[src/rtl/bytecode_sequencer.sv]
// Fetch/decode/pop/execute sequencer for a byte-coded stack machine.
// Optional stack-underflow trap: define BALI_UNDERFLOW_CHECK_EN.
module bytecode_sequencer #(
   parameter int unsigned PC_WIDTH = 16
) (
   input  logic                clk,
   input  logic                rst_n,
   input  logic                start,
   output logic                instr_done,
   output logic                fault,
   output logic [PC_WIDTH-1:0] mem_addr,
   output logic                mem_req,
   input  logic                mem_rdy,
   input  logic [7:0]          mem_data,
   output logic [7:0]          dec_opcode,
   input  logic                dec_isaluop,
   input  logic                dec_isgoto,
   input  logic                dec_isargpush,
   input  logic                dec_isconstpush,
   input  logic [31:0]         dec_constval,
   input  logic [1:0]          dec_argc,
   input  logic [1:0]          dec_stackargs,
   input  logic                dec_stackwb,
   output logic                stk_pop,
   input  logic [31:0]         stk_rdata,
   input  logic                stk_empty,
   output logic                stk_push,
   output logic [31:0]         stk_wdata,
   output logic [31:0]         alu_a,
   output logic [31:0]         alu_b,
   input  logic [31:0]         alu_result
);

   typedef enum logic [2:0] {
      S_IDLE, S_FETCH, S_DECODE, S_ARGS, S_POP, S_EXEC
`ifdef BALI_UNDERFLOW_CHECK_EN
      , S_FAULT
`endif
   } state_t;

   state_t              state_q, state_d;
   logic [PC_WIDTH-1:0] pc_q, pc_d, ipc_q, ipc_d;
   logic [7:0]          opcode_q, opcode_d;
   logic [15:0]         argbuf_q, argbuf_d;
   logic [1:0]          argc_q, argc_d, argcnt_q, argcnt_d;
   logic [1:0]          nargs_q, nargs_d, popcnt_q, popcnt_d;
   logic                isalu_q, isalu_d, isgoto_q, isgoto_d;
   logic                isarg_q, isarg_d, isconst_q, isconst_d, wb_q, wb_d;
   logic [31:0]         alu_a_q, alu_a_d, alu_b_q, alu_b_d;
   logic                underflow;

`ifdef BALI_UNDERFLOW_CHECK_EN
   logic fault_q, fault_d;
   assign underflow = stk_empty;
   assign fault     = fault_q;
`else
   logic unused_stk_empty;
   assign unused_stk_empty = stk_empty;
   assign underflow        = 1'b0;
   assign fault            = 1'b0;
`endif

   assign mem_addr   = pc_q;
   assign dec_opcode = opcode_q;
   assign alu_a      = alu_a_q;
   assign alu_b      = alu_b_q;

   always_comb begin
      state_d    = state_q;
      pc_d       = pc_q;
      ipc_d      = ipc_q;
      opcode_d   = opcode_q;
      argbuf_d   = argbuf_q;
      argc_d     = argc_q;
      argcnt_d   = argcnt_q;
      nargs_d    = nargs_q;
      popcnt_d   = popcnt_q;
      isalu_d    = isalu_q;
      isgoto_d   = isgoto_q;
      isarg_d    = isarg_q;
      isconst_d  = isconst_q;
      wb_d       = wb_q;
      alu_a_d    = alu_a_q;
      alu_b_d    = alu_b_q;
`ifdef BALI_UNDERFLOW_CHECK_EN
      fault_d    = fault_q;
`endif
      mem_req    = 1'b0;
      stk_pop    = 1'b0;
      stk_push   = 1'b0;
      stk_wdata  = '0;
      instr_done = 1'b0;
      unique case (state_q)
         S_IDLE: begin
            if (start) begin
               pc_d    = '0;
               state_d = S_FETCH;
            end
         end
         S_FETCH: begin
            mem_req = 1'b1;
            if (mem_rdy) begin
               opcode_d = mem_data;
               ipc_d    = pc_q;
               pc_d     = pc_q + PC_WIDTH'(1);
               state_d  = S_DECODE;
            end
         end
         S_DECODE: begin
            argc_d    = dec_argc;
            argcnt_d  = dec_argc;
            nargs_d   = dec_stackargs;
            popcnt_d  = '0;
            argbuf_d  = '0;
            isalu_d   = dec_isaluop;
            isgoto_d  = dec_isgoto;
            isarg_d   = dec_isargpush;
            isconst_d = dec_isconstpush;
            wb_d      = dec_stackwb;
            if (dec_argc != 2'd0)           state_d = S_ARGS;
            else if (dec_stackargs != 2'd0) state_d = S_POP;
            else                            state_d = S_EXEC;
         end
         S_ARGS: begin
            mem_req = 1'b1;
            if (mem_rdy) begin
               argbuf_d = {argbuf_q[7:0], mem_data};
               pc_d     = pc_q + PC_WIDTH'(1);
               argcnt_d = argcnt_q - 2'd1;
               if (argcnt_q == 2'd1) state_d = (nargs_q != 2'd0) ? S_POP : S_EXEC;
            end
         end
         S_POP: begin
            if (underflow) begin
`ifdef BALI_UNDERFLOW_CHECK_EN
               state_d = S_FAULT;
               fault_d = 1'b1;
`endif
            end else begin
               // Second pop shifts the earlier top-of-stack into alu_a.
               stk_pop  = 1'b1;
               alu_b_d  = stk_rdata;
               if (popcnt_q != 2'd0) alu_a_d = alu_b_q;
               popcnt_d = popcnt_q + 2'd1;
               if (popcnt_q + 2'd1 == nargs_q) state_d = S_EXEC;
            end
         end
         S_EXEC: begin
            instr_done = 1'b1;
            state_d    = S_FETCH;
            if (wb_q) begin
               stk_push = 1'b1;
               if (isalu_q)        stk_wdata = alu_result;
               else if (isconst_q) stk_wdata = dec_constval;
               else if (isarg_q)   stk_wdata = (argc_q == 2'd1) ? 32'($signed(argbuf_q[7:0]))
                                                                : 32'($signed(argbuf_q));
            end
            if (isgoto_q) pc_d = ipc_q + PC_WIDTH'($signed(argbuf_q));
         end
`ifdef BALI_UNDERFLOW_CHECK_EN
         S_FAULT: state_d = S_FAULT;
`endif
         default: state_d = S_IDLE;
      endcase
   end

   always_ff @(posedge clk or negedge rst_n) begin
      if (!rst_n) begin
         state_q   <= S_IDLE;
         pc_q      <= '0;
         ipc_q     <= '0;
         opcode_q  <= '0;
         argbuf_q  <= '0;
         argc_q    <= '0;
         argcnt_q  <= '0;
         nargs_q   <= '0;
         popcnt_q  <= '0;
         isalu_q   <= 1'b0;
         isgoto_q  <= 1'b0;
         isarg_q   <= 1'b0;
         isconst_q <= 1'b0;
         wb_q      <= 1'b0;
         alu_a_q   <= '0;
         alu_b_q   <= '0;
`ifdef BALI_UNDERFLOW_CHECK_EN
         fault_q   <= 1'b0;
`endif
      end else begin
         state_q   <= state_d;
         pc_q      <= pc_d;
         ipc_q     <= ipc_d;
         opcode_q  <= opcode_d;
         argbuf_q  <= argbuf_d;
         argc_q    <= argc_d;
         argcnt_q  <= argcnt_d;
         nargs_q   <= nargs_d;
         popcnt_q  <= popcnt_d;
         isalu_q   <= isalu_d;
         isgoto_q  <= isgoto_d;
         isarg_q   <= isarg_d;
         isconst_q <= isconst_d;
         wb_q      <= wb_d;
         alu_a_q   <= alu_a_d;
         alu_b_q   <= alu_b_d;
`ifdef BALI_UNDERFLOW_CHECK_EN
         fault_q   <= fault_d;
`endif
      end
   end

endmodule

[config.mk]
export PLATFORM = asap7
export DESIGN_NAME = bytecode_sequencer
export DESIGN_NICKNAME = d
export VERILOG_FILES = /design/src/rtl/bytecode_sequencer.sv
export SDC_FILE = /design/constraint.sdc
export NUM_CORES = 1
export LEC_CHECK = 0
export BUFFER_PORTS_ARGS = -buffer_cell BUFx4_ASAP7_75t_R
export CAP_MARGIN = 10
export CORE_ASPECT_RATIO = 1.5
export CORE_MARGIN = 3
export CORE_UTILIZATION = 45
export CORNER = TC
export DETAILED_ROUTE_END_ITERATION = 6
export GPL_TIMING_DRIVEN = 0
export PLACE_DENSITY_LB_ADDON = 0.1
export SLEW_MARGIN = 20
export SYNTH_ARGS = -nofsm -noshare
export SYNTH_HDL_FRONTEND = slang
export SYNTH_SLANG_ARGS = --single-unit
[constraint.sdc]
# times in ps, capacitances in fF
create_clock -name clk -period 440 [get_ports clk]
set_clock_uncertainty 10 [all_clocks]
set_input_delay 44 -clock clk [delete_from_list [all_inputs] [get_ports clk]]
set_output_delay 44 -clock clk [all_outputs]
set_load 2 [all_outputs]
==> results of run 1 <==
timing repair:
action,CTS,global route
endpoints found under the hold margin,105,0
setup buffers,3,0
cloned,0,1
hold buffers,72,0
pin swaps,1,1
resized for setup,5,5
endpoints found under the setup margin,18,31
worst register-to-register path, delay by kind of cell, from the launching register on:
family	cells	stage delay, ps
AND/OR/NAND/NOR	1	34
buffers and inverters	1	32
XOR/XNOR	1	33
AO/OA/AOI/OAI	4	120
flip-flops	1	83
adder cells (fa/ha/maj)	2	72
cells in the mapped netlist (all sizes together):
| cell | count |
|---|---|
| AND2 | 50 |
| AND3 | 12 |
| AND4 | 1 |
| AND5 | 1 |
| AO21 | 91 |
| AO211 | 1 |
| AO22 | 14 |
| AO221 | 13 |
| AO32 | 6 |
| AO33 | 1 |
| AOI21 | 4 |
| AOI221 | 1 |
| BUF | 48 |
| DFFASRHQN | 136 |
| FA | 1 |
| INV | 132 |
| MAJ | 12 |
| NAND2 | 74 |
| NOR2 | 25 |
| OA21 | 70 |
| OA211 | 43 |
| OA22 | 1 |
| OA221 | 2 |
| OA222 | 1 |
| OAI21 | 9 |
| OAI22 | 10 |
| OR2 | 17 |
| OR3 | 25 |
| OR4 | 7 |
| OR5 | 1 |
| TIEHI | 1 |
| TIELO | 1 |
| XNOR2 | 15 |
| XOR2 | 12 |
kinds of logic (layout without fill, tap and decap cells):
| family | Yosys count | in the layout | synth area share [%] |
|---|---|---|---|
| adder cells (fa/ha/maj) | 13 | 13 | 1.55 |
| XOR/XNOR | 27 | 27 | 3.80 |
| AO/OA/AOI/OAI | 267 | 268 | 25.1 |
| AND/OR/NAND/NOR | 213 | 213 | 16.4 |
| flip-flops | 136 | 136 | 44.8 |
| buffers and inverters | 180 | 525 | 8.19 |
| other | 2 | 137 | 0.0761 |
final cells by class:
class | count | area [sq um]
inverters | 132 | 5.85
plain buffers | 47 | 3.54
well taps | 142 | 4.14
clock buffers | 21 | 4.05
fillers | 1390 | 88.6
repair buffers | 316 | 30.7
tie cells | 137 | 5.99
clock inverters | 9 | 0.802
flip-flops and latches | 136 | 51.6
multi-input cells | 521 | 54.2
path summary, 6_finish.rpt:
kind                         startpoint       endpoint  slack [ps]  cells past startpoint
setup / recovery                isarg_q  stk_wdata[26]          15                      8
hold / removal             stk_rdata[3]       alu_b[3]          10                      4
setup reg to reg            argbuf_q[1]   mem_addr[14]          38                      9
hold reg to reg               alu_b[17]      alu_a[17]          55                      2
max in group asynchronous         rst_n       ipc_q[4]         297                      5
min in group asynchronous         rst_n      alu_b[13]          16                      5
flip-flops by register name, indices dropped and copies added (netlist names):
name and flops:
mem_addr 16, argc_q 2, state_q 3, isconst_q 1, isgoto_q 1, argbuf_q 16
wb_q 1, dec_opcode 8, isalu_q 1, alu_a 32, nargs_q 2, popcnt_q 2
isarg_q 1, alu_b 32, argcnt_q 2, ipc_q 16
per-stage QoR:
stage / instance area, sq um / setup WS (ps) / hold WS (ps)
after global routing: 161 / 1.93 / 6.17
after global placement: 149 / 30.7 / 57.9
after detailed placement: 150 / 30.1 / 48.9
final: 161 / 14.7 / 10.4
after floorplan: 121 / 72.6 / 12.8
after CTS: 161 / 1.79 / 7.28
metal layers:
| metal | GRT usage [%] | vias up | share of wire, % |
|---|---|---|---|
| M7 | 0 | - | 0 |
| M6 | 0 | 4 | 0 |
| M5 | 4.69 | 6 | 8.8 |
| M4 | 4.11 | 181 | 11 |
| M3 | 17.3 | 577 | 48 |
| M2 | 16.1 | 5253 | 32 |
| M1 | - | 3596 | - |
where the power goes:
| part | internal [mW] | leakage (nW) | switching [mW] |
|---|---|---|---|
| Combinational | 0.776 | 102 | 0.681 |
| Clock | 0.199 | 6.97 | 0.153 |
| Sequential | 0.605 | 22.2 | 0.155 |
| Total | 1.58 | 132 | 0.989 |
==> impl_summary.log, run 1 <==
[metrics] remaining design rule violation count: 0
[metrics] leftover overflow at the end of global routing: 0
[metrics] remaining antenna violation count: 0
[metrics] sequential area share after synthesis: 44.8%
[metrics] WL per Instance: 2.43 microns
[metrics] startpoint class of the critical path: register
[metrics] final setup vio count: 0
[metrics] # IOs: 243
[metrics] routed wire length: 3560 microns
[metrics] critical path cell sequence: BUFx3 -> INVx1 -> OA211x2 -> BUFx3 -> AO21x2 -> AO21x1 -> OA211x2 -> BUFx4
[metrics] Synth Cell Area: 115 sq um
[metrics] final layout net count: 1,427
[metrics] M2 layer wirelength in the final routing: 1140 microns
[metrics] cell taking the most area after synthesis: DFFASRHQNx1_ASAP7_75t_R
[metrics] M3 wirelength from detailed routing: 1690 microns
[metrics] placeable core area: 249 sq um
[metrics] vias in the first global route: 8,755
[metrics] pin count of the biggest net entering global routing: 56
[metrics] total power of the final layout: 2.57 mW
[metrics] Via-to-Cell Ratio: 6.58
[metrics] Peak supply drop: 0.00381 V
[metrics] Setup CP Type: reg -> out
[metrics] CTS max path bufs: 2
[metrics] clock sink count: 136
[metrics] result of the run: finished, final reports clean
[metrics] kind of path behind the tightest hold check: in -> reg
[metrics] cell count after synthesis: 838
[metrics] Worst path max stage delay: 54 ps
[metrics] Worst Path Max Fanout: 10
[metrics] final weighted congestion of routability-driven global placement: 0.587
[metrics] slowest library cell on the worst path: DFFASRHQNx1_ASAP7_75t_R
[metrics] total routing usage reported by global routing: 8.59%
[metrics] clock-pin slew of the registers on the worst-case setup and hold paths: 16 ps
[metrics] number of violations of the max-capacitance limit: 0
[metrics] growth of design area from synthesis to finish: 39.9%
[metrics] arrival time at the worst endpoint: 371 ps
[metrics] area of the die: 487 sq um
[metrics] first-pass GRT wire length: 5160 microns
[metrics] share of the cycle needed by the critical path after routing: 96.7%
[metrics] setup TNS: 0 ps
[metrics] maximum operating frequency: 2350 MHz
[metrics] post-synthesis average cell area: 0.137 sq um
[metrics] Max Transition Viols Final: 0
[metrics] CTS Root Cell: BUFx4_ASAP7_75t_R
[metrics] Req. time, crit path: 386 ps
[metrics] nature of the critical path endpoint: output port
[metrics] WL M4: 407 microns
[metrics] number of cell rows: 71
[metrics] standby leakage power: 132 nW
[metrics] top cells by area, synth: DFFASRHQNx1_ASAP7_75t_R, AO21x1_ASAP7_75t_R, OA21x2_ASAP7_75t_R, NAND2x1_ASAP7_75t_R, INVx1_ASAP7_75t_R
[metrics] share of layout cells above drive strength 1: 47.8%
[metrics] Warnings, synthesis: 1
[metrics] die span in y: 25.6 microns
[metrics] most common library cell in the layout ignoring fill and taps: BUFx4_ASAP7_75t_R
[metrics] unrepaired setup endpoints after global routing: false
[metrics] top library cells by usage in the layout, fill and taps aside: BUFx4_ASAP7_75t_R, DFFASRHQNx1_ASAP7_75t_R, TIEHIx1_ASAP7_75t_R
[metrics] final period demand of the worst path: 425 ps
[metrics] sum of buffers and inverters on the critical path: 4
[metrics] half-perimeter wire length after detailed placement: 2860 microns
[metrics] end-of-flow core utilization: 64.5%
[metrics] insertion delay of the later-clocked pin in the worst-skew pair: 84 ps
[metrics] Starting DRT DRC Count: 248
[metrics] placed insts: 1,356
[metrics] number of vias after detailed routing: 9,617
[metrics] H-Tree Level Count: 4
[metrics] count of buffers from port buffering: 239
[metrics] Initial Utilization: 46.1%
[metrics] Synth Register Bits: 136
[metrics] clock tree from TritonCTS: built
[metrics] die width: 19.1 microns
[metrics] post-synthesis cell type count: 42
[metrics] number of CTS-inserted buffers: 17
[metrics] Cell Pwr Density: 16,000 nW/um^2
[metrics] drt pass-1 iters: 4
[metrics] share of Yosys cell area claimed by the top area cell type: 44.8%
[metrics] Final Hold Vio Count: 0
[metrics] slew of the pin with the lowest slew margin: 229 ps
[metrics] Slew HR: 28.4%
[metrics] non-filler cells in the finished layout: 1,461
[metrics] cell family contributing the most delay on the critical path: compound AO/OA/AOI/OAI gates
[metrics] Antenna Diode Count: 0
Power figures use the tool's default switching activity.
==> run 2: changes to the inputs <==
==> constraint.sdc (replaced) <==
# times in ps, capacitances in fF
create_clock -name clk -period 440 [get_ports clk]
set_clock_uncertainty 10 [all_clocks]
set_input_delay 22 -clock clk [delete_from_list [all_inputs] [get_ports clk]]
set_output_delay 22 -clock clk [all_outputs]
set_load 2 [all_outputs]
==> run 2 against run 1 <==
Effect of this change:
- non-clock buffer count rose by 53
- final area is 2.2% higher
- core utilization is 1.4 points higher
- total power grew 1.2%
- count of clock-buffer cells in the layout stayed put
- via count rose by 2.3%
- sequential power hardly changed
==> impl_summary.log, run 2 (synthesis gave the netlist of run 1 again) <==
[metrics] result of the run: finished, final reports clean (unchanged)
[metrics] clock-pin slew of the registers on the worst-case setup and hold paths: 16 ps (about the same)
[metrics] Worst path max stage delay: 70 ps (was 54 ps)
[metrics] arrival time at the worst endpoint: 391 ps (was 371 ps)
[metrics] standby leakage power: 135 nW (was 132 nW)
[metrics] insertion delay of the later-clocked pin in the worst-skew pair: 84 ps (about the same)
[metrics] Setup CP Type: reg -> out (unchanged)
[metrics] cell family contributing the most delay on the critical path: buffers and inverters (was compound AO/OA/AOI/OAI gates)
[metrics] clock network fraction of total power: 13.6% (was 13.7%)
[metrics] Worst Path Max Fanout: 10 (unchanged)
[metrics] CTS Root Cell: BUFx4_ASAP7_75t_R (unchanged)
[metrics] WL per Instance: 2.39 microns (was 2.43 microns)
[metrics] proportion of power drawn by flip-flops and latches: 29.2% (was 29.6%)
[metrics] setup slack after layout: 16.9 ps (was 14.7 ps)
[metrics] number of violations of the max-capacitance limit: 0 (unchanged)
[metrics] die width: 19.1 microns (unchanged)
[metrics] most common library cell in the layout ignoring fill and taps: BUFx4_ASAP7_75t_R (unchanged)
[metrics] slew of the pin with the lowest slew margin: 226 ps (was 229 ps)
[metrics] share of layout cells above drive strength 1: 49.5% (was 47.8%)
[metrics] Via-to-Cell Ratio: 6.50 (was 6.58)
[metrics] Slew HR: 29.5% (was 28.4%)
[metrics] maximum operating frequency: 2360 MHz (was 2350 MHz)
[metrics] top library cells by usage in the layout, fill and taps aside: BUFx4_ASAP7_75t_R, BUFx2_ASAP7_75t_R, DFFASRHQNx1_ASAP7_75t_R, TIEHIx1_ASAP7_75t_R, INVx1_ASAP7_75t_R (was BUFx4_ASAP7_75t_R, DFFASRHQNx1_ASAP7_75t_R, TIEHIx1_ASAP7_75t_R)
[metrics] startpoint class of the critical path: register (unchanged)
[metrics] critical path cell sequence: INVx1 -> NAND2x1 -> INVx2 -> BUFx2 -> BUFx4 (was BUFx3 -> INVx1 -> OA211x2 -> BUFx3 -> AO21x2 -> AO21x1 -> OA211x2 -> BUFx4)
[metrics] slowest library cell on the worst path: DFFASRHQNx1_ASAP7_75t_R (unchanged)
[metrics] leftover overflow at the end of global routing: 0 (unchanged)
[metrics] nature of the critical path endpoint: output port (unchanged)
[metrics] Starting DRT DRC Count: 228 (was 248)
[metrics] total power of the final layout: 2.60 mW (was 2.57 mW)
[metrics] pin count of the biggest net entering global routing: 56 (unchanged)
[metrics] remaining design rule violation count: 0 (unchanged)
[metrics] Initial Utilization: 46.1% (unchanged)
[metrics] CTS max path bufs: 2 (unchanged)
[metrics] placeable core area: 249 sq um (unchanged)
[metrics] count of buffers from port buffering: 239 (unchanged)
[metrics] H-Tree Level Count: 4 (unchanged)
[metrics] Final Hold Vio Count: 0 (unchanged)
[metrics] switching pwr: 0.996 mW (was 0.989 mW)
[metrics] setup TNS: 0 ps (unchanged)
[metrics] final setup vio count: 0 (unchanged)
[metrics] kind of path behind the tightest hold check: in -> reg (unchanged)
[metrics] half-perimeter wire length after detailed placement: 2860 microns (unchanged)
[metrics] drt pass-1 iters: 4 (unchanged)
[metrics] share of the cycle needed by the critical path after routing: 96.2% (was 96.7%)
[metrics] Cell Int Power: 1.60 mW (was 1.58 mW)
[metrics] remaining antenna violation count: 0 (unchanged)
[metrics] final weighted congestion of routability-driven global placement: 0.587 (unchanged)
[metrics] end-of-flow core utilization: 65.9% (was 64.5%)
[metrics] growth of design area from synthesis to finish: 43.0% (was 39.9%)
[metrics] # IOs: 243 (unchanged)
[metrics] unrepaired setup endpoints after global routing: false (unchanged)
[metrics] Placement Setup Slack: 38.6 ps (was 30.1 ps)
[metrics] number of cell rows: 71 (unchanged)
[metrics] final layout net count: 1,479 (was 1,427)
[metrics] Antenna Diode Count: 0 (unchanged)
[metrics] switching share of power: 38.3% (was 38.5%)
[metrics] Peak supply drop: 0.00385 V (was 0.00381 V)
[metrics] area of the die: 487 sq um (unchanged)
[metrics] sum of buffers and inverters on the critical path: 4 (unchanged)
[metrics] clock tree from TritonCTS: built (unchanged)
[metrics] number of CTS-inserted buffers: 17 (unchanged)
[metrics] first-pass GRT wire length: 5280 microns (was 5160 microns)
[metrics] Req. time, crit path: 408 ps (was 386 ps)
[metrics] final period demand of the worst path: 423 ps (was 425 ps)
[metrics] die span in y: 25.6 microns (unchanged)
[metrics] Cell Pwr Density: 15,800 nW/um^2 (was 16,000 nW/um^2)
[metrics] worst reg2reg setup slack: 34 ps (was 38 ps)
[metrics] vias in the first global route: 9,033 (was 8,755)
[metrics] clock sink count: 136 (unchanged)
[metrics] total routing usage reported by global routing: 8.77% (was 8.59%)
[metrics] Max Transition Viols Final: 0 (unchanged)
[metrics] combinational cell fraction of total power: 57.2% (was 56.7%)
[metrics] routed wire length: 3610 microns (was 3560 microns)
[metrics] number of vias after detailed routing: 9,841 (was 9,617)
[run 2: cell types whose count changed in the layout (fill, tap and decap cells not counted)]
cell and delta:
BUFx2_ASAP7_75t_R +53, OR3x1_ASAP7_75t_R +1, NAND2x2_ASAP7_75t_R -1, AO21x2_ASAP7_75t_R -1
INVx1_ASAP7_75t_R +1, NAND2x1_ASAP7_75t_R +1, NOR2x1_ASAP7_75t_R +1, NOR2x2_ASAP7_75t_R -1
OR3x2_ASAP7_75t_R -1, INVx3_ASAP7_75t_R -1
[run 2: through the flow]
stage	hold slack (ps)	area, sq um	cells
floorplan	-9.16	121	973
global placement	44.4	149	1354
detailed placement	26.9	150	1356
CTS	2.45	165	1514
global route	1.26	164	1513
finish	5.76	164	1513
[run 2: path summary, 6_finish.rpt]
path / startpoint / endpoint / cells after the start
min reg2reg: alu_b[0] / alu_a[0] / 2
min in group asynchronous: rst_n / alu_b[13] / 6
min: stk_rdata[3] / alu_b[3] / 5
max: state_q[0] / mem_req / 5
max in group asynchronous: rst_n / ipc_q[4] / 5
max reg2reg: argbuf_q[1] / mem_addr[14] / 9
[run 2: power by group through the flow]
stage	Sequential (mW)	Combinational [mW]	Clock (mW)
floorplan	0.747	1.05	0
global placement	0.768	1.43	0
detailed placement	0.770	1.43	0
CTS	0.761	1.50	0.356
global route	0.772	1.56	0.368
finish	0.760	1.49	0.353
[run 2: worst register-to-register path, stage by stage, from the launching register on]
cell                     delay (ps)
DFFASRHQNx1_ASAP7_75t_R          84
INVx1_ASAP7_75t_R                33
FAx1_ASAP7_75t_R                 34
MAJx2_ASAP7_75t_R                39
OA221x2_ASAP7_75t_R              35
OR3x1_ASAP7_75t_R                34
OA21x2_ASAP7_75t_R               31
OA21x2_ASAP7_75t_R               27
XOR2x2_ASAP7_75t_R               33
AO221x1_ASAP7_75t_R              27
[run 2: area by class of cell]
cell class | count | area, sq um
tap | 142 | 4.14
fill | 1364 | 85.0
buffer | 47 | 3.54
timing repair buffer | 369 | 34.5
clock buffer | 21 | 4.05
tie | 137 | 5.99
sequential | 136 | 51.6
multi-input combinational | 520 | 54.0
inverter | 132 | 5.82
clock inverter | 9 | 0.802
[run 2: what timing repair did]
action	CTS	global route
hold buffers	125	0
setup buffers	3	0
gates resized for setup	3	1
pin swaps	1	0
setup endpoints to repair	18	10
cloned	0	0
hold endpoints to repair	127	0
[run 2: layer usage]
layer	up-vias	wire, microns	GRT usage [%]
M6	6	0	0
M1	3698	-	-
M2	5327	1130	16.3
M4	174	420	3.95
M7	-	0	0
M3	630	1740	17.9
M5	6	319	4.85
==> run 3: changes to the inputs <==
--- a/config.mk
+++ b/config.mk
@@ -5,6 +5,7 @@
 export SDC_FILE = /design/constraint.sdc
 export NUM_CORES = 1
 export LEC_CHECK = 0
+export ABC_AREA = 1
 export BUFFER_PORTS_ARGS = -buffer_cell BUFx4_ASAP7_75t_R
 export CAP_MARGIN = 10
 export CORE_ASPECT_RATIO = 1.5
==> run 3 against run 2 <==
Effect of this change:
- critical path depth rose by 4
- routed wire length rose by 8.3%
- first-iteration DRC count fell by 15%
- total power rose by 2.2%
- sequential power fell by 2.6%
- register-to-register slack improved by 62 ps
- clock power rose by 1%
- combinational power rose by 5%
- via count rose by 6.9%
- die area rose by 4.4%
- sequential cell count did not move
- largest cell class unchanged
- largest power group unchanged
==> impl_summary.log, run 3 <==
[metrics] insertion delay of the later-clocked pin in the worst-skew pair: 86 ps (was 84 ps)
[metrics] share of the cycle needed by the critical path after routing: 94.9% (was 96.2%)
[metrics] number of cell rows: 73 (was 71)
[metrics] post-synthesis average cell area: 0.131 sq um (was 0.137 sq um)
[metrics] most common library cell in the layout ignoring fill and taps: BUFx4_ASAP7_75t_R (unchanged)
[metrics] Via-to-Cell Ratio: 6.27 (was 6.50)
[metrics] cell family contributing the most delay on the critical path: compound AO/OA/AOI/OAI gates (was buffers and inverters)
[metrics] share of Yosys cell area claimed by the top area cell type: 42.2% (was 44.8%)
[metrics] startpoint class of the critical path: register (unchanged)
[metrics] drt pass-1 iters: 4 (unchanged)
[metrics] vias in the first global route: 10,087 (was 9,033)
[metrics] worst reg-to-reg path cell count: 10 (was 9)
[metrics] cell count after synthesis: 930 (was 838)
[metrics] worst reg2reg setup slack: 96 ps (was 34 ps)
[metrics] maximum operating frequency: 2400 MHz (was 2360 MHz)
[metrics] final standard cell area without fillers: 177 sq um (was 164 sq um)
[metrics] routed wire length: 3910 microns (was 3610 microns)
[metrics] total routing usage reported by global routing: 9.19% (was 8.77%)
[metrics] Req. time, crit path: 408 ps (about the same)
[metrics] main flop type after synthesis: DFFASRHQNx1_ASAP7_75t_R (unchanged)
[metrics] sum of buffers and inverters on the critical path: 3 (was 4)
[metrics] top cells by area, synth: DFFASRHQNx1_ASAP7_75t_R, AO21x1_ASAP7_75t_R, NOR2x1_ASAP7_75t_R, INVx1_ASAP7_75t_R, OAI21x1_ASAP7_75t_R (was DFFASRHQNx1_ASAP7_75t_R, AO21x1_ASAP7_75t_R, OA21x2_ASAP7_75t_R, NAND2x1_ASAP7_75t_R, INVx1_ASAP7_75t_R)
[metrics] remaining antenna violation count: 0 (unchanged)
[metrics] final weighted congestion of routability-driven global placement: 0.568 (was 0.587)
[metrics] H-Tree Level Count: 4 (unchanged)
[metrics] async set-or-reset flop fraction in the synthesized netlist: 100% (unchanged)
[metrics] M3 wirelength from detailed routing: 1950 microns (was 1740 microns)
[metrics] slowest library cell on the worst path: DFFASRHQNx1_ASAP7_75t_R (unchanged)
[metrics] endpoint of the lowest-slack register-to-register path: mem_addr[8] (was mem_addr[14])
[metrics] clock sink count: 136 (unchanged)
[metrics] number of vias after detailed routing: 10,523 (was 9,841)
[metrics] sequential area share after synthesis: 42.2% (was 44.8%)
[metrics] die span in y: 26.2 microns (was 25.6 microns)
[metrics] growth of design area from synthesis to finish: 44.9% (was 43.0%)
[metrics] arrival time at the worst endpoint: 386 ps (was 391 ps)
[metrics] M2 layer wirelength in the final routing: 1080 microns (was 1130 microns)
[metrics] Placement Setup Slack: 94.0 ps (was 38.6 ps)
[metrics] Warnings, synthesis: 1 (unchanged)
[metrics] CTS Root Cell: BUFx4_ASAP7_75t_R (unchanged)
[metrics] Antenna Diode Count: 0 (unchanged)
[metrics] setup slack after layout: 22.5 ps (was 16.9 ps)
[metrics] worst setup path startpoint: argc_q[1] (was state_q[0])
[metrics] Max Transition Viols Final: 0 (unchanged)
[metrics] Slew HR: 29.8% (was 29.5%)
[metrics] CTS max path bufs: 2 (unchanged)
[metrics] kind of path behind the tightest hold check: in -> reg (unchanged)
[metrics] Synth Cell Area: 122 sq um (was 115 sq um)
[metrics] clock network fraction of total power: 13.5% (was 13.6%)
[metrics] top library cells by usage in the layout, fill and taps aside: BUFx4_ASAP7_75t_R, BUFx2_ASAP7_75t_R, INVx1_ASAP7_75t_R (was BUFx4_ASAP7_75t_R, BUFx2_ASAP7_75t_R, DFFASRHQNx1_ASAP7_75t_R, TIEHIx1_ASAP7_75t_R, INVx1_ASAP7_75t_R)
[metrics] setup TNS: 0 ps (unchanged)
[metrics] clock-pin slew of the registers on the worst-case setup and hold paths: 16 ps (about the same)
[metrics] critical path cell sequence: NAND2x2 -> NOR2x2 -> AO21x1 -> AOI21x1 -> BUFx6f -> BUFx12f -> OAI21x1 -> OA211x2 -> BUFx4 (was INVx1 -> NAND2x1 -> INVx2 -> BUFx2 -> BUFx4)
[metrics] Setup CP Type: reg -> out (unchanged)
[metrics] Final Hold Vio Count: 0 (unchanged)
[metrics] end-of-flow core utilization: 67.0% (was 65.9%)
[metrics] result of the run: finished, final reports clean (unchanged)
[metrics] post-synthesis cell type count: 35 (was 42)
[metrics] placed insts: 1,453 (was 1,356)
[metrics] proportion of power drawn by flip-flops and latches: 27.8% (was 29.2%)
[metrics] share of layout cells above drive strength 1: 41.2% (was 49.5%)
[metrics] number of CTS-inserted buffers: 17 (unchanged)
[metrics] Synth Register Bits: 136 (unchanged)
[metrics] post-placement cell area: 157 sq um (was 150 sq um)
[metrics] first-pass GRT wire length: 5790 microns (was 5280 microns)
[metrics] final layout net count: 1,638 (was 1,479)
[metrics] Worst path max stage delay: 73 ps (was 70 ps)
[metrics] WL per Instance: 2.33 microns (was 2.39 microns)
[metrics] highest metal used: M5
[metrics] reg-to-reg startpoint: argbuf_q[1] (unchanged)
[metrics] # IOs: 243 (unchanged)
[metrics] unrepaired setup endpoints after global routing: false (unchanged)
[metrics] Worst Path Max Fanout: 10 (unchanged)
[metrics] switching pwr: 1.11 mW (was 0.996 mW)
[metrics] standby leakage power: 143 nW (was 135 nW)
[metrics] Cell Int Power: 1.55 mW (was 1.60 mW)
[metrics] Hold WS: 5.03 ps (was 5.76 ps)
[metrics] count of buffers from port buffering: 240 (was 239)
[metrics] last element of the critical path: stk_wdata[29] (was mem_req)
[metrics] most used standard cells in the synthesized netlist: INVx1_ASAP7_75t_R, AO21x1_ASAP7_75t_R, NOR2x1_ASAP7_75t_R (was DFFASRHQNx1_ASAP7_75t_R, INVx1_ASAP7_75t_R, AO21x1_ASAP7_75t_R)
[metrics] half-perimeter wire length after detailed placement: 3110 microns (was 2860 microns)
[metrics] die width: 19.4 microns (was 19.1 microns)
[metrics] most common cell in the netlist: INVx1_ASAP7_75t_R (was DFFASRHQNx1_ASAP7_75t_R)
[metrics] switching share of power: 41.6% (was 38.3%)
[metrics] final period demand of the worst path: 418 ps (was 423 ps)
[metrics] non-filler cells in the finished layout: 1,678 (was 1,513)
[metrics] pin count of the biggest net entering global routing: 54 (was 56)
[metrics] final setup vio count: 0 (unchanged)
[metrics] WL M4: 698 microns (was 420 microns)
[metrics] Cell Pwr Density: 15,000 nW/um^2 (was 15,800 nW/um^2)
[metrics] nature of the critical path endpoint: output port (unchanged)
[metrics] total power of the final layout: 2.66 mW (was 2.60 mW)
[metrics] area of the die: 509 sq um (was 487 sq um)
[metrics] cell taking the most area after synthesis: DFFASRHQNx1_ASAP7_75t_R (unchanged)
[metrics] Starting DRT DRC Count: 194 (was 228)
[metrics] clock tree from TritonCTS: built (unchanged)
[metrics] instance count on the critical path: 9 (was 5)
[metrics] combinational cell fraction of total power: 58.7% (was 57.2%)
[metrics] placeable core area: 264 sq um (was 249 sq um)
[metrics] Initial Utilization: 46.2% (was 46.1%)
[metrics] slew of the pin with the lowest slew margin: 225 ps (was 226 ps)
[metrics] Peak supply drop: 0.00424 V (was 0.00385 V)
[metrics] remaining design rule violation count: 0 (unchanged)
[metrics] number of violations of the max-capacitance limit: 0 (unchanged)
[metrics] leftover overflow at the end of global routing: 0 (unchanged)
run 3: cell types whose count changed after synthesis, moves of 30 or more:
| cell | before | now |
|---|---|---|
| OA21x2_ASAP7_75t_R | 70 | 20 |
| INVx1_ASAP7_75t_R | 130 | 160 |
| OAI21x1_ASAP7_75t_R | 9 | 42 |
| AND2x2_ASAP7_75t_R | 50 | 19 |
| NOR2x1_ASAP7_75t_R | 25 | 138 |
| AO21x1_ASAP7_75t_R | 91 | 139 |
run 3: timing repair:
| item | in CTS | in global routing |
|---|---|---|
| endpoints found under the setup margin | 0 | 13 |
| gates resized for setup | 0 | 3 |
| endpoints found under the hold margin | 144 | 3 |
| hold buffers | 187 | 3 |
| setup buffers | 0 | 3 |
run 3: cell families after synthesis:
family / count (synthesis) / share of synthesized area [%]
AOI/OAI and AO/OA: 301 / 25.8
and+or+nand+nor: 247 / 18.3
buffers and inverters: 215 / 9.71
DFF: 136 / 42.2
xor gates and xnor gates: 28 / 3.68
other: 2 / 0.0717
adders and majority gates: 1 / 0.167
run 3: cell type report:
cell class              instances  area [sq um]
clock inverters                14          1.62
clock buffers                  18          3.57
tie cells                     137          5.99
flip-flops and latches        136          51.6
inverters                     163          7.19
multi-input cells             577          58.7
fillers                      1425          87.0
repair buffers                435          39.4
plain buffers                  52          4.68
well taps                     146          4.26
run 3: power groups by stage:
| stage | Sequential [mW] | Combinational (mW) | Clock, mW |
|---|---|---|---|
| floorplan | 0.725 | 1.08 | 0 |
| global placement | 0.744 | 1.45 | 0 |
| detailed placement | 0.746 | 1.46 | 0 |
| CTS | 0.740 | 1.56 | 0.362 |
| global route | 0.751 | 1.64 | 0.375 |
| finish | 0.740 | 1.56 | 0.358 |
run 3: how the worst min path moves through the flow:
stage / from / to / slack, ps / depth (start not counted)
floorplan: rst_n / alu_a[0] / -9 / 0
global placement: stk_rdata[8] / alu_b[8] / 44 / 2
detailed placement: rst_n / mem_addr[13] / 32 / 1
CTS: stk_rdata[9] / alu_b[9] / 0.04 / 5
global route: stk_rdata[10] / alu_b[10] / 0.5 / 5
finish: stk_rdata[6] / alu_b[6] / 5 / 5
run 3: metal layers:
layer	vias up	global-route usage, %
M2	5702	14.8
M1	4045	-
M6	0	0
M5	0	2.95
M7	-	0
M4	128	7.87
M3	648	19.4
run 3: tightest hold or removal path, delay by kind of cell:
| kind | cells | cell delay (ps) |
|---|---|---|
| buffers and inverters | 4 | 74 |
| AO/OA/AOI/OAI | 1 | 19 |
